Note: the PDK is modified. The flow below ran on IHP SG13G2 with a modified .lib file, in which the cells' delays, pin capacitances and power were randomly rescaled. The results are therefore not those of the original IHP SG13G2. The other PDK files (.lef, .gds, wire RC) are unchanged.

===== config.mk =====
export PLATFORM = ihp-sg13g2
export DESIGN_NAME = mem_port_arbiter
export DESIGN_NICKNAME = d
export VERILOG_FILES = /design/src/rtl/mem_port_arbiter.sv
export SDC_FILE = /design/constraint.sdc
export NUM_CORES = 1
export LEC_CHECK = 0
export ABC_AREA = 1
export BUFFER_PORTS_ARGS = -buffer_cell sg13g2_buf_1
export CAP_MARGIN = 5
export CORE_MARGIN = 25
export CORE_UTILIZATION = 35
export CTS_CLUSTER_DIAMETER = 80
export DETAILED_ROUTE_END_ITERATION = 12
export LIB_FILES = /design/modified/sg13g2_stdcell_typ_1p20V_25C.lib
export PLACE_DENSITY = 0.55
export SLEW_MARGIN = 20
export SYNTH_ARGS = -nofsm -noshare
export SYNTH_HDL_FRONTEND = slang
export SYNTH_SLANG_ARGS = --single-unit

===== constraint.sdc =====
create_clock -name clk -period 4.1 [get_ports clk]
set_clock_uncertainty 0.05 [all_clocks]
set_input_delay 0.41 -clock clk [delete_from_list [all_inputs] [get_ports clk]]
set_output_delay 0.41 -clock clk [all_outputs]
set_load 0.03 [all_outputs]

===== src/rtl/mem_port_arbiter.sv =====
// mem_port_arbiter: shares one memory port between an instruction-fetch
// requester and a load/store requester. Ties are broken round-robin. Load data
// is lane-extracted and extended, and store data is replicated across lanes.
// Define MEM_TIMEOUT_EN to abort memory accesses that stall for 255 cycles.
module mem_port_arbiter (
    input  logic        clk,
    input  logic        rst,
    input  logic        if_req,
    input  logic [31:0] if_addr,
    output logic        if_ack,
    output logic [31:0] if_rdata,
    output logic        if_err,
    input  logic        ls_req,
    input  logic        ls_we,
    input  logic [1:0]  ls_digit,
    input  logic        ls_sign,
    input  logic [31:0] ls_addr,
    input  logic [31:0] ls_wdata,
    output logic        ls_ack,
    output logic [31:0] ls_rdata,
    output logic        ls_err,
    output logic        mem_req,
    output logic        mem_we,
    output logic [31:0] mem_addr,
    output logic [3:0]  mem_be,
    output logic [31:0] mem_wdata,
    input  logic [31:0] mem_rdata,
    input  logic        mem_ready,
    output logic        stall
);

    typedef enum logic [1:0] {IDLE, IF_ACC, LS_ACC, RESP} state_t;

    localparam logic GRANT_IF = 1'b0;
    localparam logic GRANT_LS = 1'b1;

    state_t      state_q, state_d;
    logic        last_grant_q, last_grant_d;
    logic [1:0]  lat_lane_q, lat_lane_d;
    logic [1:0]  lat_digit_q, lat_digit_d;
    logic        lat_sign_q, lat_sign_d;
    logic        lat_we_q, lat_we_d;
    logic        lat_err_q, lat_err_d;
    logic        mem_req_q, mem_req_d;
    logic        mem_we_q, mem_we_d;
    logic [31:0] mem_addr_q, mem_addr_d;
    logic [3:0]  mem_be_q, mem_be_d;
    logic [31:0] mem_wdata_q, mem_wdata_d;
    logic        if_ack_q, if_ack_d;
    logic [31:0] if_rdata_q, if_rdata_d;
    logic        if_err_q, if_err_d;
    logic        ls_ack_q, ls_ack_d;
    logic [31:0] ls_rdata_q, ls_rdata_d;
    logic        ls_err_q, ls_err_d;
`ifdef MEM_TIMEOUT_EN
    logic [7:0]  tmo_q, tmo_d;
`endif

    logic [3:0]  ls_be_new;
    logic [31:0] ls_wdata_new;
    logic        ls_misaligned;
    logic        finish;
    logic        finish_err;
    logic [31:0] finish_data;

    // Fetches are always whole aligned words, so the low fetch address bits carry no information.
    logic unused_if_lanes;
    assign unused_if_lanes = ^if_addr[1:0];

    // Pick the requested lane out of the memory word and extend it to 32 bits.
    function automatic logic [31:0] extract_load(input logic [31:0] word, input logic [1:0] lane,
                                                 input logic [1:0] digit, input logic sign);
        logic [7:0]  b;
        logic [15:0] h;
        case (lane)
            2'd0:    b = word[7:0];
            2'd1:    b = word[15:8];
            2'd2:    b = word[23:16];
            default: b = word[31:24];
        endcase
        h = lane[1] ? word[31:16] : word[15:0];
        case (digit)
            2'b00:   extract_load = {{24{sign & b[7]}}, b};
            2'b01:   extract_load = {{16{sign & h[15]}}, h};
            default: extract_load = word;
        endcase
    endfunction

    // Byte enables, store lane replication and the alignment check for an incoming load/store.
    always_comb begin
        ls_be_new     = 4'b1111;
        ls_wdata_new  = ls_wdata;
        ls_misaligned = 1'b0;
        case (ls_digit)
            2'b00: begin
                ls_be_new    = 4'b0001 << ls_addr[1:0];
                ls_wdata_new = {4{ls_wdata[7:0]}};
            end
            2'b01: begin
                ls_be_new     = 4'b0011 << {ls_addr[1], 1'b0};
                ls_wdata_new  = {2{ls_wdata[15:0]}};
                ls_misaligned = ls_addr[0];
            end
            default: begin
                ls_misaligned = (ls_addr[1:0] != 2'b00);
            end
        endcase
    end

    // Arbitration FSM: grant in IDLE, drive the memory port in *_ACC, acknowledge in RESP.
    always_comb begin
        state_d      = state_q;
        last_grant_d = last_grant_q;
        lat_lane_d   = lat_lane_q;
        lat_digit_d  = lat_digit_q;
        lat_sign_d   = lat_sign_q;
        lat_we_d     = lat_we_q;
        lat_err_d    = lat_err_q;
        mem_req_d    = mem_req_q;
        mem_we_d     = mem_we_q;
        mem_addr_d   = mem_addr_q;
        mem_be_d     = mem_be_q;
        mem_wdata_d  = mem_wdata_q;
        if_ack_d     = if_ack_q;
        if_rdata_d   = if_rdata_q;
        if_err_d     = if_err_q;
        ls_ack_d     = ls_ack_q;
        ls_rdata_d   = ls_rdata_q;
        ls_err_d     = ls_err_q;
`ifdef MEM_TIMEOUT_EN
        tmo_d        = tmo_q;
`endif
        finish       = 1'b0;
        finish_err   = 1'b0;
        finish_data  = '0;

        case (state_q)
            IDLE: begin
                if (if_req && (!ls_req || last_grant_q == GRANT_LS)) begin
                    state_d      = IF_ACC;
                    last_grant_d = GRANT_IF;
                    lat_lane_d   = 2'b00;
                    lat_digit_d  = 2'b10;
                    lat_sign_d   = 1'b0;
                    lat_we_d     = 1'b0;
                    lat_err_d    = 1'b0;
                    mem_req_d    = 1'b1;
                    mem_we_d     = 1'b0;
                    mem_addr_d   = {if_addr[31:2], 2'b00};
                    mem_be_d     = 4'b1111;
                    mem_wdata_d  = '0;
`ifdef MEM_TIMEOUT_EN
                    tmo_d        = '0;
`endif
                end else if (ls_req) begin
                    // A misaligned access still spends one cycle in LS_ACC, with the memory
                    // port idle, so its error ack arrives with the same latency as a real access.
                    state_d      = LS_ACC;
                    last_grant_d = GRANT_LS;
                    lat_lane_d   = ls_addr[1:0];
                    lat_digit_d  = ls_digit;
                    lat_sign_d   = ls_sign;
                    lat_we_d     = ls_we;
                    lat_err_d    = ls_misaligned;
                    mem_req_d    = ~ls_misaligned;
                    mem_we_d     = ls_we & ~ls_misaligned;
                    mem_addr_d   = ls_misaligned ? 32'd0 : {ls_addr[31:2], 2'b00};
                    mem_be_d     = ls_misaligned ? 4'b0000 : ls_be_new;
                    mem_wdata_d  = ls_misaligned ? 32'd0 : ls_wdata_new;
`ifdef MEM_TIMEOUT_EN
                    tmo_d        = '0;
`endif
                end
            end
            IF_ACC, LS_ACC: begin
                if (lat_err_q) begin
                    finish     = 1'b1;
                    finish_err = 1'b1;
                end else if (mem_ready) begin
                    finish = 1'b1;
                    if (state_q == IF_ACC) begin
                        finish_data = mem_rdata;
                    end else if (!lat_we_q) begin
                        finish_data = extract_load(mem_rdata, lat_lane_q, lat_digit_q, lat_sign_q);
                    end
                end
`ifdef MEM_TIMEOUT_EN
                else begin
                    tmo_d = tmo_q + 8'd1;
                    if (tmo_q == 8'd254) begin
                        finish     = 1'b1;
                        finish_err = 1'b1;
                    end
                end
`endif
            end
            RESP: begin
                state_d    = IDLE;
                if_ack_d   = 1'b0;
                if_rdata_d = '0;
                if_err_d   = 1'b0;
                ls_ack_d   = 1'b0;
                ls_rdata_d = '0;
                ls_err_d   = 1'b0;
            end
            default: begin
                state_d = IDLE;
            end
        endcase

        if (finish) begin
            state_d     = RESP;
            mem_req_d   = 1'b0;
            mem_we_d    = 1'b0;
            mem_addr_d  = '0;
            mem_be_d    = '0;
            mem_wdata_d = '0;
            if (state_q == IF_ACC) begin
                if_ack_d   = 1'b1;
                if_err_d   = finish_err;
                if_rdata_d = finish_data;
            end else begin
                ls_ack_d   = 1'b1;
                ls_err_d   = finish_err;
                ls_rdata_d = finish_data;
            end
        end
    end

    // State and registered outputs; reset drops any transaction in flight.
    always_ff @(posedge clk or posedge rst) begin
        if (rst) begin
            state_q      <= IDLE;
            last_grant_q <= GRANT_LS;
            lat_lane_q   <= '0;
            lat_digit_q  <= '0;
            lat_sign_q   <= 1'b0;
            lat_we_q     <= 1'b0;
            lat_err_q    <= 1'b0;
            mem_req_q    <= 1'b0;
            mem_we_q     <= 1'b0;
            mem_addr_q   <= '0;
            mem_be_q     <= '0;
            mem_wdata_q  <= '0;
            if_ack_q     <= 1'b0;
            if_rdata_q   <= '0;
            if_err_q     <= 1'b0;
            ls_ack_q     <= 1'b0;
            ls_rdata_q   <= '0;
            ls_err_q     <= 1'b0;
`ifdef MEM_TIMEOUT_EN
            tmo_q        <= '0;
`endif
        end else begin
            state_q      <= state_d;
            last_grant_q <= last_grant_d;
            lat_lane_q   <= lat_lane_d;
            lat_digit_q  <= lat_digit_d;
            lat_sign_q   <= lat_sign_d;
            lat_we_q     <= lat_we_d;
            lat_err_q    <= lat_err_d;
            mem_req_q    <= mem_req_d;
            mem_we_q     <= mem_we_d;
            mem_addr_q   <= mem_addr_d;
            mem_be_q     <= mem_be_d;
            mem_wdata_q  <= mem_wdata_d;
            if_ack_q     <= if_ack_d;
            if_rdata_q   <= if_rdata_d;
            if_err_q     <= if_err_d;
            ls_ack_q     <= ls_ack_d;
            ls_rdata_q   <= ls_rdata_d;
            ls_err_q     <= ls_err_d;
`ifdef MEM_TIMEOUT_EN
            tmo_q        <= tmo_d;
`endif
        end
    end

    assign if_ack    = if_ack_q;
    assign if_rdata  = if_rdata_q;
    assign if_err    = if_err_q;
    assign ls_ack    = ls_ack_q;
    assign ls_rdata  = ls_rdata_q;
    assign ls_err    = ls_err_q;
    assign mem_req   = mem_req_q;
    assign mem_we    = mem_we_q;
    assign mem_addr  = mem_addr_q;
    assign mem_be    = mem_be_q;
    assign mem_wdata = mem_wdata_q;
    assign stall     = (if_req & ~if_ack_q) | (ls_req & ~ls_ack_q);

endmodule

===== ihp-sg13g2_excerpts/config.mk =====
# From ihp-sg13g2/config.mk (excerpt)
# A value set with ?= is a default, which the design's own settings replace.
export DONT_USE_CELLS += \
sg13g2_lgcp_1 \
sg13g2_sighold \
sg13g2_slgcp_1 \
sg13g2_dfrbp_2
export IO_PLACER_V ?= Metal2
export IO_PLACER_H ?= Metal3
export MIN_ROUTING_LAYER    ?= Metal2
export MAX_ROUTING_LAYER    ?= Metal5

===== ihp-sg13g2_excerpts/tech.lef =====
# From ihp-sg13g2/lef/sg13g2_tech.lef (excerpt)
LAYER Metal1
  TYPE ROUTING ;
  DIRECTION HORIZONTAL ;
  PITCH 0.42 ;
  WIDTH 0.16 ;
END Metal1
LAYER Metal2
  TYPE ROUTING ;
  DIRECTION VERTICAL ;
  PITCH 0.48 ;
  WIDTH 0.20 ;
END Metal2
LAYER Metal3
  TYPE ROUTING ;
  DIRECTION HORIZONTAL ;
  PITCH 0.42 ;
  WIDTH 0.20 ;
END Metal3
LAYER Metal4
  TYPE ROUTING ;
  DIRECTION VERTICAL ;
  PITCH 0.48 ;
  WIDTH 0.20 ;
END Metal4
LAYER Metal5
  TYPE ROUTING ;
  DIRECTION HORIZONTAL ;
  PITCH 0.42 ;
  WIDTH 0.20 ;
END Metal5
# From ihp-sg13g2/lef/sg13g2_stdcell.lef (excerpt)
SITE CoreSite
  CLASS CORE ;
  SIZE 0.48 BY 3.78 ;
END CoreSite

===== ihp-sg13g2_excerpts/setRC.tcl =====
# From ihp-sg13g2/setRC.tcl (excerpt)
# Resistance in kohm and capacitance in pF, per um of wire. Final timing uses extracted values instead.
set_layer_rc -layer Metal2 -resistance 2.53519E-03 -capacitance 1.69121E-04
set_layer_rc -layer Metal3 -resistance 1.54329E-03 -capacitance 1.82832E-04
set_layer_rc -layer Metal4 -resistance 6.31424E-04 -capacitance 1.66454E-04
set_layer_rc -layer Metal5 -resistance 6.84051E-04 -capacitance 8.57431E-05
set_wire_rc -signal -resistance 2.07259E-03 -capacitance 1.73072E-04
set_wire_rc -clock -resistance 2.48603E-03 -capacitance 1.44812E-04

===== ihp-sg13g2_excerpts/modified/cells.lib =====
/* modified .lib (not the original values) */
/* An excerpt, not the whole library; the values are the modified ones that the flow read. Cells:
   for some kinds of gate, the type with the most instances after synthesis of the first run. It
   also covers part of the worst setup path after synthesis of the first run. Delay tables are given
   for some arcs of that path, cut to the rows and columns near its slews and loads. Where several
   tables fit an arc's edges, the slowest sets its delay; tables that set no delay on this path are
   left out. The other tables are samples, cut to their first index points. Everything else is left
   out. */
/* /design/modified/sg13g2_stdcell_typ_1p20V_25C.lib (modified) */
library (sg13g2_stdcell_typ_1p20V_25C) {
  delay_model : table_lookup;
  capacitive_load_unit (1,pf);
  leakage_power_unit : "1pW";
  time_unit : "1ns";
  voltage_unit : "1V";
  nom_voltage : 1.2;
  power_lut_template (POWER_7x7ds1) {
    variable_1 : input_transition_time;
    variable_2 : total_output_net_capacitance;
  }
  lu_table_template (TIMING_DELAY_7x7ds1) {
    variable_1 : input_net_transition;
    variable_2 : total_output_net_capacitance;
  }
  power_lut_template (passive_POWER_7x1ds1) {
    variable_1 : input_transition_time;
  }
  cell (sg13g2_a21o_1) {
    area : 12.7008;
    pin (X) {
      direction : "output";
      function : "((A1*A2)+B1)";
      timing () {
        related_pin : "B1";
        timing_sense : positive_unate;
        timing_type : combinational;
        when : "(A1 * !A2)";
        cell_rise (TIMING_DELAY_7x7ds1) {
          index_1 ("0.0186, 0.0966, 0.174");
          index_2 ("0.001, 0.0234");
          values ( \
            "0.0745804, 0.168047", \
            "0.122598, 0.218264", \
            "0.152562, 0.251519" \
          );
        }
      }
    }
    pin (A1) {
      direction : "input";
      capacitance : 0.00244582;
    }
    pin (A2) {
      direction : "input";
      capacitance : 0.00252661;
    }
    pin (B1) {
      direction : "input";
      capacitance : 0.00236847;
    }
  }
  cell (sg13g2_a21oi_1) {
    area : 9.072;
    cell_leakage_power : 53.8042;
    pin (Y) {
      direction : "output";
      function : "!((A1*A2)+B1)";
      internal_power () {
        related_pin : "B1";
        rise_power (POWER_7x7ds1) {
          index_1 ("0.0186, 0.0966, 0.174");
          index_2 ("0.001, 0.0234");
          values ( \
            "0.00233707, 0.00280336", \
            "0.00227512, 0.00254401", \
            "0.0024356, 0.00246423" \
          );
        }
      }
    }
    pin (A1) {
      direction : "input";
      capacitance : 0.00271253;
    }
    pin (A2) {
      direction : "input";
      capacitance : 0.00274454;
    }
    pin (B1) {
      direction : "input";
      capacitance : 0.00259046;
    }
  }
  cell (sg13g2_and3_1) {
    area : 12.7008;
    cell_leakage_power : 76.2642;
    pin (X) {
      direction : "output";
      function : "(A*B*C)";
      timing () {
        related_pin : "A";
        timing_sense : positive_unate;
        timing_type : combinational;
        cell_rise (TIMING_DELAY_7x7ds1) {
          index_1 ("0.0186, 0.0966");
          index_2 ("0.001, 0.0234, 0.039");
          values ( \
            "0.163619, 0.301225, 0.381237", \
            "0.221494, 0.360029, 0.440566" \
          );
        }
      }
    }
    pin (A) {
      direction : "input";
      capacitance : 0.00182572;
    }
    pin (B) {
      direction : "input";
      capacitance : 0.00181038;
    }
    pin (C) {
      direction : "input";
      capacitance : 0.00181619;
    }
  }
  cell (sg13g2_buf_1) {
    area : 7.2576;
    cell_leakage_power : 67.2934;
    pin (X) {
      direction : "output";
      function : "A";
    }
    pin (A) {
      direction : "input";
      capacitance : 0.00185598;
    }
  }
  cell (sg13g2_buf_4) {
    area : 14.5152;
    pin (X) {
      direction : "output";
      function : "A";
      timing () {
        related_pin : "A";
        timing_sense : positive_unate;
        timing_type : combinational;
        cell_fall (TIMING_DELAY_7x7ds1) {
          index_1 ("0.0186, 0.0966");
          index_2 ("0.001, 0.0936");
          values ( \
            "0.105531, 0.214032", \
            "0.168738, 0.278943" \
          );
        }
      }
    }
    pin (A) {
      direction : "input";
      capacitance : 0.00303576;
    }
  }
  cell (sg13g2_dfrbpq_1) {
    area : 48.9888;
    cell_leakage_power : 193.996;
    pin (Q) {
      direction : "output";
      function : "IQ";
      timing () {
        related_pin : "CLK";
        timing_sense : non_unate;
        timing_type : rising_edge;
        cell_rise (TIMING_DELAY_7x7ds1) {
          index_1 ("0.0186, 0.0966");
          index_2 ("0.001, 0.0234, 0.039");
          values ( \
            "0.164128, 0.232634, 0.278116", \
            "0.203577, 0.272687, 0.318291" \
          );
        }
      }
    }
    pin (CLK) {
      direction : "input";
      capacitance : 0.00288047;
      internal_power () {
        rise_power (passive_POWER_7x1ds1) {
          index_1 ("0.0186, 0.0966, 0.174");
          values ( \
            "0.0113782, 0.0109803, 0.0110075" \
          );
        }
      }
    }
    pin (D) {
      direction : "input";
      capacitance : 0.0014764;
    }
    pin (RESET_B) {
      direction : "input";
      capacitance : 0.00529013;
    }
    ff (IQ,IQN) {
      clear : "RESET_B'";
      clocked_on : "CLK";
      next_state : "D";
    }
  }
  cell (sg13g2_inv_1) {
    area : 5.4432;
    cell_leakage_power : 37.8019;
    pin (Y) {
      direction : "output";
      function : "!(A)";
      timing () {
        related_pin : "A";
        timing_sense : negative_unate;
        timing_type : combinational;
        cell_rise (TIMING_DELAY_7x7ds1) {
          index_1 ("0.0186, 0.0966, 0.174");
          index_2 ("0.001, 0.0234");
          values ( \
            "0.0230325, 0.0950845", \
            "0.0446134, 0.142664", \
            "0.0553944, 0.180354" \
          );
        }
      }
    }
    pin (A) {
      direction : "input";
      capacitance : 0.00197854;
    }
  }
  cell (sg13g2_mux2_1) {
    area : 18.144;
    cell_leakage_power : 128.096;
    pin (X) {
      direction : "output";
      function : "(!S*A0)+(S*A1)";
      timing () {
        related_pin : "A0";
        timing_sense : positive_unate;
        timing_type : combinational;
        cell_rise (TIMING_DELAY_7x7ds1) {
          index_1 ("0.0186, 0.0966");
          index_2 ("0.001, 0.0234, 0.039");
          values ( \
            "0.139195, 0.263619, 0.341827", \
            "0.201765, 0.326775, 0.405154" \
          );
        }
      }
    }
    pin (A0) {
      direction : "input";
      capacitance : 0.00236347;
    }
    pin (A1) {
      direction : "input";
      capacitance : 0.00245192;
    }
    pin (S) {
      direction : "input";
      capacitance : 0.00429276;
    }
  }
  cell (sg13g2_nand2_2) {
    area : 10.8864;
    pin (Y) {
      direction : "output";
      function : "!(A*B)";
      timing () {
        related_pin : "A";
        timing_sense : negative_unate;
        timing_type : combinational;
        cell_fall (TIMING_DELAY_7x7ds1) {
          index_1 ("0.0966, 0.174");
          index_2 ("0.001, 0.0468");
          values ( \
            "0.0939219, 0.327878", \
            "0.116687, 0.397277" \
          );
        }
      }
    }
    pin (A) {
      direction : "input";
      capacitance : 0.00452921;
    }
    pin (B) {
      direction : "input";
      capacitance : 0.00462764;
    }
  }
  cell (sg13g2_nand3_1) {
    area : 9.072;
    cell_leakage_power : 37.4895;
    pin (Y) {
      direction : "output";
      function : "!(A*B*C)";
    }
    pin (A) {
      direction : "input";
      capacitance : 0.00233261;
    }
    pin (B) {
      direction : "input";
      capacitance : 0.00243769;
    }
    pin (C) {
      direction : "input";
      capacitance : 0.00241313;
    }
  }
  cell (sg13g2_nor2_2) {
    area : 10.8864;
    pin (Y) {
      direction : "output";
      function : "!(A+B)";
      timing () {
        related_pin : "A";
        timing_sense : negative_unate;
        timing_type : combinational;
        cell_rise (TIMING_DELAY_7x7ds1) {
          index_1 ("0.0186, 0.0966, 0.174");
          index_2 ("0.0234, 0.039");
          values ( \
            "0.140188, 0.200059", \
            "0.180705, 0.241627", \
            "0.212164, 0.276639" \
          );
        }
      }
    }
    pin (A) {
      direction : "input";
      capacitance : 0.00586135;
    }
    pin (B) {
      direction : "input";
      capacitance : 0.00566036;
    }
  }
  cell (sg13g2_nor2b_1) {
    area : 9.072;
    cell_leakage_power : 67.7342;
    pin (Y) {
      direction : "output";
      function : "!(A+!B_N)";
    }
    pin (A) {
      direction : "input";
      capacitance : 0.00295271;
    }
    pin (B_N) {
      direction : "input";
      capacitance : 0.00228859;
    }
  }
  cell (sg13g2_o21ai_1) {
    area : 9.072;
    cell_leakage_power : 56.988;
    pin (Y) {
      direction : "output";
      function : "!((A1+A2)*B1)";
      timing () {
        related_pin : "A1";
        timing_sense : negative_unate;
        timing_type : combinational;
        cell_rise (TIMING_DELAY_7x7ds1) {
          index_1 ("0.0186, 0.0966");
          index_2 ("0.001, 0.0234, 0.039");
          values ( \
            "0.0862255, 0.288479, 0.426969", \
            "0.122999, 0.330281, 0.469137" \
          );
        }
      }
      internal_power () {
        related_pin : "B1";
        rise_power (POWER_7x7ds1) {
          index_1 ("0.0186, 0.0966");
          index_2 ("0.001, 0.0234");
          values ( \
            "0.00163983, 0.00213711", \
            "0.00149133, 0.00190857" \
          );
        }
      }
    }
    pin (A1) {
      direction : "input";
      capacitance : 0.00252866;
    }
    pin (A2) {
      direction : "input";
      capacitance : 0.00250545;
    }
    pin (B1) {
      direction : "input";
      capacitance : 0.00240722;
    }
  }
  cell (sg13g2_tielo) {
    area : 7.2576;
    cell_leakage_power : 41.0721;
    pin (L_LO) {
      direction : "output";
      function : "0";
    }
  }
  cell (sg13g2_xnor2_1) {
    area : 14.5152;
    cell_leakage_power : 70.1161;
    pin (Y) {
      direction : "output";
      function : "!(A^B)";
      timing () {
        related_pin : "A";
        timing_sense : non_unate;
        timing_type : combinational;
        cell_rise (TIMING_DELAY_7x7ds1) {
          index_1 ("0.0186, 0.0966, 0.174");
          index_2 ("0.001, 0.0234");
          values ( \
            "0.069083, 0.236747", \
            "0.104061, 0.2776", \
            "0.12579, 0.312886" \
          );
        }
      }
    }
    pin (A) {
      direction : "input";
      capacitance : 0.00522826;
    }
    pin (B) {
      direction : "input";
      capacitance : 0.00473213;
    }
  }
}

# results with the modified .lib
After elaboration in Yosys (flattened, before gate mapping)
Cells that the tools add are included.
{"block": "word_totals", "word_cells": 131, "out_inout_bits": 139, "regBits": 148, "input_bits": 137}
{"block": "classes", "reduce_logical": 16, "n_eq_ne": 8, "muxes": 78, "bitwise": 9, "n_shift": 2}
{"cell": "$mux 32", "n": 21}
{"cell": "$pmux 32 s2", "n": 2}
{"cell": "$mux 8", "n": 5}
{"cell": "$mux 1", "n": 33}
{"cell": "$pmux 8 s3", "n": 1}
{"cell": "$mux 4", "n": 5}
{"cell": "$mux 16", "n": 1}
{"cell": "$mux 2", "n": 7}
{"cell": "$eq 2x1->1 const B", "n": 4}
{"cell": "$logic_not 2->1", "n": 4}
{"cell": "$pmux 4 s2", "n": 1}
{"cell": "$eq 2x2->1 const B", "n": 3}
{"cell": "$reduce_and 2->1", "n": 3}
{"cell": "$reduce_bool 2->1", "n": 3}
{"cell": "$reduce_bool 3->1", "n": 2}
{"cell": "$and 1x1->1", "n": 5}
{"cell": "$ne 4x4->1 const B", "n": 1}
{"cell": "$pmux 2 s2", "n": 1}
{"cell": "$shl 1x2->4 const A", "n": 1}
{"cell": "$shl 2x2->4 const A", "n": 1}
{"cell": "$not 1->1", "n": 3}
{"cell": "$pmux 1 s2", "n": 1}
{"cell": "$reduce_or 2->1", "n": 1}
{"cell": "$logic_and 1x1->1", "n": 1}
{"cell": "other kinds (3)", "n": 3}

Longest topological paths before layout
Gate-level depths: netlist of the first run.
{"block": "depth", "word_depth": 16, "ltp_mapped": 13, "mapped_depth_nobuf": 11}

Worst setup path after synthesis of the first run
Ideal clock, no wire load.
{"block": "synth_timing", "kind": "input port to flip-flop", "from": "in ls_digit[1]", "to": "reg mem_addr_q[10], in the netlist mem_addr[10]", "arrival_time_ns": 1.580, "required_ns": 3.923, "stages": 8, "slack_ns": 2.343, "setup_ns": 0.127, "path_buffers": 2, "path_cell_list": "buf_4 > nor2_2 > nor2_1 > a21oi_1 > nand2_2 > buf_8 > nor2_2 > a21o_1"}
{"block": "synth_between", "elab_chain_len": 7, "elab_cells_between_ends": 8, "cone_classes": "eq/ne: 1; mux: 6; reduce/logical: 1"}
{"item": "start: declaration", "line_no": "15", "source": "input logic [1:0] ls_digit,"}
{"item": "$eq 2x1->1 / $logic_not 2->1 (equally long branches)", "line_no": "94", "source": "case (ls_digit)"}
{"item": "$pmux 1 s2 (*)", "line_no": "94"}
{"item": "$mux 32 (*)", "line_no": "167", "source": "mem_addr_d = ls_misaligned ? 32'd0 : {ls_addr[31:2], 2'b00};"}
{"item": "$mux 32 (*)", "line_no": "155", "source": "end else if (ls_req) begin"}
{"item": "$mux 32 (*)", "line_no": "139", "source": "if (if_req && (!ls_req || last_grant_q == GRANT_LS)) begin"}
{"item": "$mux 32 (*)", "line_no": "137", "source": "case (state_q)"}
{"item": "$mux 32 (*)", "line_no": "211", "source": "if (finish) begin"}
{"item": "end signal: assignment", "line_no": "264", "source": "mem_addr_q <= mem_addr_d;"}
{"item": "end: declaration", "line_no": "46", "source": "logic [31:0] mem_addr_q, mem_addr_d;"}
Every way passes the cells marked *; elsewhere a longest branch is shown, timed or not. The select of a mux whose other input is x is not followed.
A chain may end at the register's enable or synchronous reset.

Final worst setup path of the first run
{"block": "layout_timing", "from": "reg state_q[0]", "to": "reg mem_wdata_q[27], in the netlist mem_wdata[27]"}
{"block": "layout_between", "elab_chain_len": 5, "elab_cells_between_ends": 9, "cone_classes": "eq/ne: 2; mux: 2; reduce/logical: 5"}
{"item": "start: declaration", "line_no": "37", "source": "state_t state_q, state_d;"}
{"item": "start signal: assignment", "line_no": "255", "source": "state_q <= state_d;"}
{"item": "$eq 2x1->1 / $eq 2x2->1 (equally long branches)", "line_no": "137"}
{"item": "$reduce_or 2->1", "line_no": "137"}
{"item": "$mux 1", "line_no": "137"}
{"item": "$reduce_bool 3->1 (no source line) / $reduce_bool 2->1 (equally long branches)"}
{"item": "$reduce_and 2->1 (no source line)"}
{"item": "end signal: assignment", "line_no": "266", "source": "mem_wdata_q <= mem_wdata_d;"}
{"item": "end: declaration", "line_no": "48", "source": "logic [31:0] mem_wdata_q, mem_wdata_d;"}
Parallel ways exist; a longest one is shown, timed or not.

Use of the excerpt's cells after synthesis of the first run
{"cell": "dfrbpq_1", "n": 146, "area_um2": 7152.4}
{"cell": "o21ai_1", "n": 137, "area_um2": 1242.9}
{"cell": "inv_1", "n": 100, "area_um2": 544.3}
{"cell": "a21oi_1", "n": 81, "area_um2": 734.8}
{"cell": "nor2b_1", "n": 81, "area_um2": 734.8}
{"cell": "nand3_1", "n": 65, "area_um2": 589.7}
{"cell": "a21o_1", "n": 40, "area_um2": 508.0}
{"cell": "nor2_2", "n": 39, "area_um2": 424.6}
{"cell": "buf_1", "n": 34, "area_um2": 246.8}
{"cell": "mux2_1", "n": 8, "area_um2": 145.2}
{"cell": "nand2_2", "n": 4, "area_um2": 43.5}
{"cell": "buf_4", "n": 3, "area_um2": 43.5}
{"cell": "xnor2_1", "n": 1, "area_um2": 14.5}
{"cell": "and3_1", "n": 1, "area_um2": 12.7}
{"cell": "tielo", "n": 1, "area_um2": 7.3}
{"cell": "types not in the excerpt (15)", "n": 152, "area_um2": 1349.8}
{"cell": "all cells", "n": 893, "area_um2": 13794.8}

Cell delays on the worst setup path before layout of the first run
Ideal clock, no wire load.
{"block": "synth_path_start", "kind": "input port to flip-flop", "port_arrival_ns": 0.4100}
{"cell": "buf_4", "pins": "A->X", "edges": "fall->fall", "in_slew_ns": 0.0000, "fanout": 10, "load_pF": 0.0262, "cell_delay_ns": 0.1199, "out_arrival_ns": 0.5299}
{"cell": "nor2_2", "pins": "A->Y", "edges": "fall->rise", "in_slew_ns": 0.0578, "fanout": 10, "load_pF": 0.0248, "cell_delay_ns": 0.1660, "out_arrival_ns": 0.6959}
{"cell": "nor2_1", "pins": "A->Y", "edges": "rise->fall", "in_slew_ns": 0.1587, "fanout": 3, "load_pF": 0.0111, "cell_delay_ns": 0.1365, "out_arrival_ns": 0.8324}
{"cell": "a21oi_1", "pins": "A2->Y", "edges": "fall->rise", "in_slew_ns": 0.0939, "fanout": 1, "load_pF": 0.0046, "cell_delay_ns": 0.1467, "out_arrival_ns": 0.9791}
{"cell": "nand2_2", "pins": "A->Y", "edges": "rise->fall", "in_slew_ns": 0.1071, "fanout": 3, "load_pF": 0.0207, "cell_delay_ns": 0.2005, "out_arrival_ns": 1.1796}
{"cell": "buf_8", "pins": "A->X", "edges": "fall->fall", "in_slew_ns": 0.1640, "fanout": 10, "load_pF": 0.0551, "cell_delay_ns": 0.2395, "out_arrival_ns": 1.4191}
{"cell": "nor2_2", "pins": "B->Y", "edges": "fall->rise", "in_slew_ns": 0.0693, "fanout": 1, "load_pF": 0.0024, "cell_delay_ns": 0.0651, "out_arrival_ns": 1.4842}
{"cell": "a21o_1", "pins": "B1->X", "edges": "rise->rise", "in_slew_ns": 0.0505, "fanout": 1, "load_pF": 0.0015, "cell_delay_ns": 0.0962, "out_arrival_ns": 1.5803}
{"block": "synth_path_end", "arrival_time_ns": 1.5803, "required_ns": 3.9229, "slack_ns": 2.3426}

# results with the modified .lib
==> summary.txt, run 1 <==
Timing
  – Post-route worst setup slack: 1.39 ns
  – Fin crit share: 66.1%
  – Final hold viol count: 0
  – Max-slew violations: 0
  – Post-layout min period: between 2 and 3 ns
  – Max-fanout violation count: 1
  – Relative slew slack: 80.4%
  – Unrepaired setup endpoints after global routing: no
  – Worst slew pin tran: 0.492 ns
  – Final setup TNS: 0 ns
  – Max Fclk: 369 MHz
  – Number of setup violations in the final report: 0

Outcome
  – Failing checks: max-fanout violations
  – Outcome: complete, but fails checks

Placed design
  – IO buf count: ~270
  – Pre-CTS setup slack: approximately 1.1 ns
  – HPWL after DPL: approximately 31000 µm
  – DP Area: roughly 0.016 mm²
  – Routability Congestion: just under 0.6

Logic synthesis
  – Area leader, netlist: dfrbpq_1
  – Cell count after synthesis: 893
  – Ranking of synthesized cells by area: dfrbpq_1 (52%), o21ai_1 (9.0%), a21oi_1 (5.3%)
  – Avg Inst Size Synth: roughly 15 µm²
  – Sequential area share after synthesis: 51.8%
  – Yosys top cell area share: approximately 52%
  – Synth cell types: 30
  – Post-Syn Area: roughly 0.014 mm²
  – Synth warnings: 1
  – FF+latch count, synth: around 150

Clock tree
  – Maximum clock insertion buffer count: 3
  – CTS HTree Levels: 5
  – Clock sink total: about 150
  – Worst-path clk slew: 0.05 ns
  – Hold buffers post-CTS: 1
  – Post-CTS Resized: 0
  – Clock Tree Root: buf_8
  – Worst-skew pair later-pin latency: 0.64 ns
  – Setup bufs post-CTS: 0
  – TritonCTS clock tree: done
  – Clock buffer count from CTS: 49

Global routing
  – Vias in the first global route: 7489
  – Tot GR Track Use: 7.84%
  – Initial antenna violation count: 0
  – Pin count of the biggest net entering global routing: 17
  – First-pass GRT wire length: approximately 54000 µm
  – GRT overflow: 0

Route
  – Drt pass-1 iters: 4
  – Post-Route WL: 37000 µm
  – Post-route ant nets: 0
  – Routed wire per std cell: 29.1 µm
  – Via density: 5.52
  – Residual DRC: 0
  – Via count: around 7000
  – DR iter-0 viols: 355

Cells and area
  – Core Util, Final: 45.4%
  – Layout cell share with drive strength beyond 1: 9.34%
  – # fillers: 2434
  – Footprint of the multi-input gates: 0.00541 mm²
  – Register Area: 0.00715 mm²
  – Final Cell Area: 0.0176 mm²
  – Total Nets Final: around 1400
  – ANT cells: 0
  – Area grow syn2layout: 27.9%
  – Most frequent cells in the layout: buf_1 (372), dfrbpq_1 (146), o21ai_1 (137)
  – Leading cell type in the layout, fill and taps excluded: buf_1

Floorplan
  – Top-Level Pins: about 280
  – Die Wd: 249 µm
  – Die Height: 249 µm
  – Tap cells: 0
  – Initial Util: 35.5%
  – Core Rows: 52
  – Die area: about 0.06 mm²
  – Core ar.: 0.0389 mm²

Critical path
  – R2R depth: 11
  – Crit path arrival time: 3.16 ns
  – CP Max Fanout: 8
  – WS Path Type: reg -> reg
  – Setup crit start kind: flop
  – Crit path required time: 4.55 ns
  – CP Capture Type: flop

Pwr
  – Final Power: 0.00670 W
  – PD cells: around 380 mW/mm²
  – Pleak: 953 nW
  – Worst vdd ir: 0.00369 V

Min path
  – Min-Delay Path Depth: 3
  – HP Class: in -> reg

Job
  – Max-Cap Viols: 0
-- worst max-delay path, stage by stage, from the launching register on --
cell and delay [ns]:
dfrbpq_1 0.23, nor2_2 0.08, nand2b_2 0.25, nor2_2 0.19, nor2_2 0.19, inv_8 0.04, buf_1 0.28, buf_1 0.32
buf_1 0.34, buf_1 0.30, nand3_1 0.21, o21ai_1 0.09
-- layer usage --
| layer | up-vias | track usage, % | wire [µm] |
|---|---|---|---|
| Metal4 | 0 | 0 | 654 |
| Metal2 | 3157 | 17.6 | 17700 |
| Metal1 | 3797 | - | - |
| Metal3 | 82 | 14.1 | 18700 |
| Metal5 | - | 0 | 0 |
-- Yosys cell counts --
master and n:
a21o_1 40, a21oi_1 81, a21oi_2 1, a221oi_1 1
a22oi_1 3, and3_1 1, buf_1 34, buf_2 13
buf_4 3, buf_8 8, dfrbpq_1 146, inv_1 100
inv_2 4, inv_4 3, inv_8 1, mux2_1 8
nand2_1 40, nand2_2 4, nand2b_1 1, nand2b_2 1
nand3_1 65, nor2_1 63, nor2_2 39, nor2b_1 81
nor3_1 11, nor3_2 1, o21ai_1 137, tielo 1
xnor2_1 1, xor2_1 1
-- final cells by class --
class                           count  area share (%)
Sequential cell                   146            40.5
Inverter                          108            3.54
Clock buffer                       63            9.68
Timing Repair Buffer              375            15.5
Tie cell                            2          0.0823
Multi-Input combinational cell    580            30.7
-- cell families after synthesis --
| group | synth area share (%) |
|---|---|
| AO/OA/AOI/OAI | 18.5 |
| XOR/XNOR | 0.210 |
| buffers and inverters | 8.85 |
| flip-flops | 51.8 |
| multiplexers | 1.05 |
| other | 0.0526 |
| AND/OR/NAND/NOR | 19.5 |
-- stage by stage --
step	hold slack [ns]	cells
final	0.0480	1274
after global routing	0.0374	1274
after CTS	0.0165	1274
after detailed placement	0.266	1210
after global placement	0.266	1210
after floorplan	0.276	894
-- where the power goes --
group	switching, W	internal [W]	total (W)
combinational	0.00121	0.000661	0.00187
clock	0.000485	0.00167	0.00216
sequential	0.000129	0.00255	0.00268
-- registers in the layout, indices dropped and copies added, names as in the netlist --
| signal | cells |
|---|---|
| if_rdata | 32 |
| ls_rdata | 32 |
| mem_wdata | 32 |
| mem_addr | 30 |
| mem_be | 4 |
| lat_digit_q | 2 |
| lat_lane_q | 2 |
| state_q | 2 |
| if_ack | 1 |
| if_err | 1 |
| last_grant_q | 1 |
| lat_err_q | 1 |
| lat_sign_q | 1 |
| lat_we_q | 1 |
| ls_ack | 1 |
| ls_err | 1 |
| mem_req | 1 |
| mem_we | 1 |
-- worst paths after layout --
check	from	end	slack, ns
max	state_q[0]	mem_wdata[27]	1.39
min	ls_addr[31]	mem_addr[31]	0.05
max reg2reg	state_q[0]	mem_wdata[27]	1.39
min reg2reg	mem_wdata[25]	mem_wdata[25]	0.28
max in group asynchronous	rst	ls_rdata[12]	2.48
min in group asynchronous	rst	lat_we_q	0.15
Note: power is estimated with default switching activity, not from simulation.
==> run 2: changes to the inputs <==
Clock period 4.1 ns to 2.5 ns, I/O delays scaled along.
# results with the modified .lib
==> run 2 against run 1 <==
The run still ends with max-fanout violations unresolved; wire length up 7.7%; largest power group unchanged; via count grew 6.2%; hold slack got worse by 0.016 ns.
==> summary.txt, run 2 (synthesis gave the netlist of run 1 again) <==
Outcome
  – Outcome: complete, but fails checks (unchanged)
  – Failing checks: max-fanout violations (unchanged)

Clock tree
  – Worst-skew pair later-pin latency: 0.64 ns (about the same)
  – CTS HTree Levels: 5 (unchanged)
  – Clock buffer count from CTS: 49 (unchanged)
  – Maximum clock insertion buffer count: 3 (unchanged)
  – Clock sink total: 146 (unchanged)
  – Worst-path clk slew: 0.05 ns (about the same)
  – Setup bufs post-CTS: 0 (unchanged)
  – TritonCTS clock tree: done (unchanged)
  – Clock Tree Root: buf_8 (unchanged)

Timing
  – Post-layout min period: 2.30 ns
  – Max-fanout violation count: 1 (unchanged)
  – Worst slew pin tran: 0.825 ns (was 0.492 ns)
  – Unrepaired setup endpoints after global routing: no (unchanged)
  – Fin crit share: between 90% and 100%
  – Final hold viol count: 0 (unchanged)
  – Number of setup violations in the final report: 0 (unchanged)
  – Post-route worst setup slack: 0.202 ns (was 1.39 ns)
  – Final setup TNS: 0 ns (unchanged)
  – Max-slew violations: 0 (unchanged)
  – Max Fclk: 435 MHz
  – Relative slew slack: 67.1% (was 80.4%)
  – Final hold slack: 0.0321 ns (was 0.0480 ns)

Floorplan
  – Top-Level Pins: 276 (unchanged)
  – Core Rows: 52 (unchanged)
  – Die area: 0.0618 mm² (unchanged)
  – Initial Util: 35.5% (unchanged)
  – Core ar.: 0.0389 mm² (unchanged)
  – Tap cells: 0 (unchanged)
  – Die Wd: 249 µm (unchanged)
  – Die Height: 249 µm (unchanged)

Critical path
  – CP Capture Type: flop (unchanged)
  – WS Path Type: in -> reg (was reg -> reg)
  – Crit path required time: 2.97 ns (was 4.55 ns)
  – Setup crit start kind: input port (was flop)
  – R2r setup slk: 0.22 ns (was 1.39 ns)
  – Crit path arrival time: 2.76 ns (was 3.16 ns)
  – CP Max Fanout: 8 (unchanged)

Cells and area
  – Leading cell type in the layout, fill and taps excluded: buf_1 (unchanged)
  – Most frequent cells in the layout: buf_1 (378), dfrbpq_1 (146), o21ai_1 (137) (was buf_1 (372), dfrbpq_1 (146), o21ai_1 (137))
  – Core Util, Final: 48.4% (was 45.4%)
  – Register Area: 0.00715 mm² (unchanged)
  – Final Cell Area: 0.0188 mm² (was 0.0176 mm²)
  – Area grow syn2layout: 36.5% (was 27.9%)
  – # fillers: 2328 (was 2434)
  – ANT cells: 0 (unchanged)
  – Layout cell share with drive strength beyond 1: 9.74% (was 9.34%)
  – Total Nets Final: 1480 (was 1399)
  – Footprint of the multi-input gates: 0.00541 mm² (unchanged)

Global routing
  – First-pass GRT wire length: 59300 µm (was 54200 µm)
  – Pin count of the biggest net entering global routing: 17 (unchanged)
  – Tot GR Track Use: 8.53% (was 7.84%)
  – GRT overflow: 0 (unchanged)
  – Vias in the first global route: 8053 (was 7489)
  – Initial antenna violation count: 0 (unchanged)

Placed design
  – IO buf count: 271 (unchanged)
  – Routability Congestion: 0.590 (was 0.596)
  – DP Area: 0.0161 mm² (was 0.0159 mm²)
  – Pre-CTS setup slack: 0.196 ns (was 1.06 ns)
  – HPWL after DPL: 31700 µm (was 30900 µm)

Pwr
  – Worst vdd ir: 0.0104 V (was 0.00369 V)
  – PD cells: 595 mW/mm² (was 380 mW/mm²)
  – Combinational power share: 29.1% (was 27.9%)
  – Int Pwr: 0.00813 W (was 0.00488 W)
  – Sw Ratio: 27.3% (was 27.2%)
  – Clock Power Share: 31.7% (was 32.2%)
  – Flop pwr share: 39.2% (was 40.0%)
  – Pleak: 918 nW (was 953 nW)
  – Switch Pwr: 0.00306 W (was 0.00182 W)

Min path
  – HP Class: in -> reg (unchanged)

Route
  – Post-route ant nets: 0 (unchanged)
  – Post-Route WL: 39900 µm (was 37000 µm)
  – Routed wire per std cell: 29.4 µm (was 29.1 µm)
  – Residual DRC: 0 (unchanged)
  – DR iter-0 viols: 379 (was 355)
  – Via density: 5.51 (was 5.52)
  – Via count: 7469 (was 7036)
  – Drt pass-1 iters: 4 (unchanged)

Job
  – Max-Cap Viols: 0 (unchanged)
run 2: cell types whose count changed in the layout (fill, tap and decap cells not counted), sizes merged:
cell and change:
dlygate4sd3 +63, buf +18
run 2: cell type report:
type / instances / share of cell area (%)
Clock buffer: 63 / 9.07
Multi-Input combinational cell: 580 / 28.8
Tie cell: 2 / 0.0771
Sequential cell: 146 / 38.0
Inverter: 108 / 3.32
Timing Repair Buffer: 456 / 20.8
run 2: power groups by stage:
stage               clock network [W]  registers [W]  logic, W
finish                        0.00355        0.00439   0.00325
global route                  0.00372        0.00444   0.00360
CTS                           0.00359        0.00439   0.00327
detailed placement                  0        0.00444   0.00319
global placement                    0        0.00443   0.00316
floorplan                           0        0.00491   0.00169
run 2: worst paths after layout:
kind | from | to | cells past startpoint
max | mem_ready | mem_wdata[19] | 10
min | ls_wdata[23] | mem_wdata[23] | 4
max reg2reg | last_grant_q | mem_addr[30] | 8
min reg2reg | mem_wdata[31] | mem_wdata[31] | 2
max in group asynchronous | rst | if_rdata[3] | 6
min in group asynchronous | rst | mem_addr[7] | 3
run 2: per-stage QoR:
| step | power, W | cells |
|---|---|---|
| 2_1_floorplan | 0.00661 | 894 |
| 3_3_place_gp | 0.00760 | 1228 |
| 3_5_place_dp | 0.00762 | 1228 |
| 4_1_cts | 0.0113 | 1355 |
| 5_1_grt | 0.0118 | 1355 |
| 6_report | 0.0112 | 1355 |
run 2: timing repair:
action | CTS | global route
endpoints found under the setup margin | 0 | 11
endpoints found under the hold margin | 65 | 0
resized for setup | 0 | 2
hold buffers | 64 | 0
run 2: metal layers:
layer,wire length (µm),GRT usage [%],up-vias
Metal1,-,-,3950
Metal2,19600,19.6,3409
Metal3,19700,14.9,110
Metal4,561,0,0
Metal5,0,0,-
run 2: worst max-delay path: stages:
cell,delay [ns]
dlygate4sd3_1,0.64
buf_1,0.17
nor2_1,0.22
nor2_2,0.19
nor2_2,0.19
buf_1,0.27
buf_1,0.28
buf_2,0.28
nor3_1,0.10
a21o_1,0.17
==> run 3: changes to the inputs <==
Clock period 2.5 ns to 3 ns, I/O delays scaled along.
# results with the modified .lib
==> run 3 against run 2 <==
The run still ends with max-fanout violations unresolved; largest power group unchanged; largest cell class unchanged; non-clock buffer count down 46; total power down 17%; critical endpoint is now mem_addr[31]; cell count down 3.4%; via count down 3.3%; first-iteration DRC count up 1.6%; core utilization down 1.7 points; wire length down 3.8%.
==> summary.txt, run 3 (synthesis gave the netlist of run 1 again) <==
Critical path
  – Crit path arrival time: 3.24 ns (was 2.76 ns)
  – R2R depth: 11 (was 8)
  – CP Capture Type: flop (unchanged)
  – Crit path buf inv count: 5 (unchanged)
  – Slowest Stage Delay on Critical Path: 0.72 ns (was 0.64 ns)
  – Critical path's slowest cell: dlygate4sd3_1 (unchanged)
  – Critical Path Sink: mem_addr[31] (was mem_wdata[19])
  – Worst setup path startpoint: mem_ready (unchanged)
  – Critical Path, Cell by Cell: dlygate4sd3_1 -> buf_1 -> nor2_1 -> nor2_2 -> nor2_2 -> buf_1 -> buf_1 -> a221oi_1 -> dlygate4sd3_1 -> a21oi_1 (was dlygate4sd3_1 -> buf_1 -> nor2_1 -> nor2_2 -> nor2_2 -> buf_1 -> buf_1 -> buf_2 -> nor3_1 -> a21o_1)
  – R2r startpoint: state_q[0] (was last_grant_q)
  – Crit path required time: 3.46 ns (was 2.97 ns)
  – CP top delay family: buffers and inverters (unchanged)
  – Setup crit start kind: input port (unchanged)
  – CP dominant cell by count: buf_1 (unchanged)
  – CP Max Fanout: 7 (was 8)
  – Reg-to-reg endpoint: mem_addr[31] (was mem_addr[30])
  – WS Path Type: in -> reg (unchanged)
  – WP depth: 10 (unchanged)
  – R2r setup slk: 0.38 ns (was 0.22 ns)

Clock tree
  – Worst-path clk slew: 0.05 ns (about the same)
  – Worst-skew pair later-pin latency: 0.64 ns (about the same)
  – Post-CTS Resized: 0 (unchanged)
  – Clock Tree Root: buf_8 (unchanged)
  – TritonCTS clock tree: done (unchanged)
  – Hold buffers post-CTS: 29 (was 64)
  – Maximum clock insertion buffer count: 3 (unchanged)
  – CTS HTree Levels: 5 (unchanged)
  – Setup bufs post-CTS: 0 (unchanged)
  – Clock sink total: 146 (unchanged)
  – Clock buffer count from CTS: 49 (unchanged)

Timing
  – Final setup TNS: 0 ns (unchanged)
  – Max Fclk: between 300 and 400 MHz
  – Max-slew violations: 0 (unchanged)
  – Fin crit share: 92.8%
  – Post-route worst setup slack: 0.216 ns (was 0.202 ns)
  – Worst slew pin tran: 0.417 ns (was 0.825 ns)
  – Number of setup violations in the final report: 0 (unchanged)
  – Final hold viol count: 0 (unchanged)
  – Post-layout min period: 2.78 ns
  – Final hold slack: 0.0117 ns (was 0.0321 ns)
  – Max-fanout violation count: 1 (unchanged)
  – Unrepaired setup endpoints after global routing: no (unchanged)
  – Relative slew slack: 83.4% (was 67.1%)

Floorplan
  – Top-Level Pins: 276 (unchanged)
  – Die area: 0.0618 mm² (unchanged)
  – Core ar.: 0.0389 mm² (unchanged)
  – Die Wd: 249 µm (unchanged)
  – Die Height: 249 µm (unchanged)
  – Initial Util: 35.5% (unchanged)
  – Core Rows: 52 (unchanged)
  – Tap cells: 0 (unchanged)

Job
  – Max-Cap Viols: 0 (unchanged)

Route
  – Post-route ant nets: 0 (unchanged)
  – Residual DRC: 0 (unchanged)
  – Post-Route WL: 38300 µm (was 39900 µm)
  – Drt pass-1 iters: 5 (was 4)
  – Via density: 5.52 (was 5.51)
  – Routed wire per std cell: 29.3 µm (was 29.4 µm)
  – Via count: 7222 (was 7469)
  – DR iter-0 viols: 385 (was 379)
  – Metal2 WL: 18400 µm (was 19600 µm)
  – Metal4 wire length: 813 µm (was 561 µm)
  – Metal3 routed WL: 19200 µm (was 19700 µm)

Placed design
  – Pre-CTS setup slack: 0.354 ns (was 0.196 ns)
  – HPWL after DPL: 31400 µm (was 31700 µm)
  – Routability Congestion: 0.594 (was 0.590)
  – IO buf count: 271 (unchanged)

Global routing
  – GRT overflow: 0 (unchanged)
  – GR Util Metal4: 0.126% (was 0%)
  – Vias in the first global route: 7852 (was 8053)
  – First-pass GRT wire length: 56300 µm (was 59300 µm)
  – Pin count of the biggest net entering global routing: 17 (unchanged)
  – Metal3 GRT Util: 14.4% (was 14.9%)
  – Most Used Layer, Global Route: Metal2 (unchanged)
  – Tot GR Track Use: 8.13% (was 8.53%)
  – GR Layer Usage Metal2: 18.3% (was 19.6%)
  – Initial antenna violation count: 0 (unchanged)

Outcome
  – Outcome: complete, but fails checks (unchanged)
  – Failing checks: max-fanout violations (unchanged)

Min path
  – HP Class: in -> reg (unchanged)
  – Hold_sp: mem_rdata[0] (was ls_wdata[23])

Pwr
  – Pleak: 927 nW (was 918 nW)
  – Worst vdd ir: 0.00896 V (was 0.0104 V)
  – Final Power: 0.00925 W (was 0.0112 W)
  – PD cells: 509 mW/mm² (was 595 mW/mm²)

Cells and area
  – Layout cell share with drive strength beyond 1: 9.78% (was 9.74%)
  – Leading cell type in the layout, fill and taps excluded: buf_1 (unchanged)
  – Area grow syn2layout: 31.7% (was 36.5%)
  – ANT cells: 0 (unchanged)
  – Most frequent cells in the layout: buf_1 (371), dfrbpq_1 (146), o21ai_1 (137) (was buf_1 (378), dfrbpq_1 (146), o21ai_1 (137))
  – Total Nets Final: 1434 (was 1480)
  – # fillers: 2459 (was 2328)
## run 3: changes by cell type in the layout (fill, tap and decap cells not counted)
| cell | change |
|---|---|
| buf_1 | -7 |
| buf_2 | -4 |
| dlygate4sd3_1 | -35 |
## run 3: worst reg2reg max path, delay by kind of cell (launching register included)
kind	cells	stage delay, ns
buf+inv	5	1.46
simple gates	4	0.54
flops	1	0.23
compound gates	2	0.20
## run 3: worst min-delay path by stage
stage / end / cells after the start
finish: ls_rdata[0] / 5
global route: mem_addr[30] / 4
CTS: mem_wdata[17] / 4
detailed placement: mem_wdata[28] / 2
global placement: mem_addr[31] / 2
floorplan: last_grant_q / 2
## run 3: power breakdown
group / internal (W) / switching (W) / total [W]
Sequential: 0.00348 / 0.000164 / 0.00365
Clock: 0.00228 / 0.000669 / 0.00295
Combinational: 0.000956 / 0.00169 / 0.00265
Total: 0.00672 / 0.00252 / 0.00925
## run 3: metrics by stage
stage          utilization [%]  cells  instance area, µm²
6_report                  46.7   1309               18200
5_1_grt                   46.7   1309               18200
4_1_cts                   46.7   1309               18200
3_5_place_dp              41.1   1217               16000
3_3_place_gp              41.1   1217               16000
2_1_floorplan                -    894               13800
## run 3: routing by layer
| metal | part of all wire (%) | vias up |
|---|---|---|
| Metal1 | - | 3863 |
| Metal2 | 48 | 3264 |
| Metal3 | 50 | 95 |
| Metal4 | 2.1 | 0 |
| Metal5 | 0 | - |
## run 3: cell type report
type / instances / area, µm² / share of cell area, %
Timing Repair Buffer: 410 / 3260 / 17.9
Inverter: 108 / 626 / 3.44
Tie cell: 2 / 14.5 / 0.0799
Multi-Input combinational cell: 580 / 5410 / 29.8
Sequential cell: 146 / 7150 / 39.4
Clock buffer: 63 / 1710 / 9.40
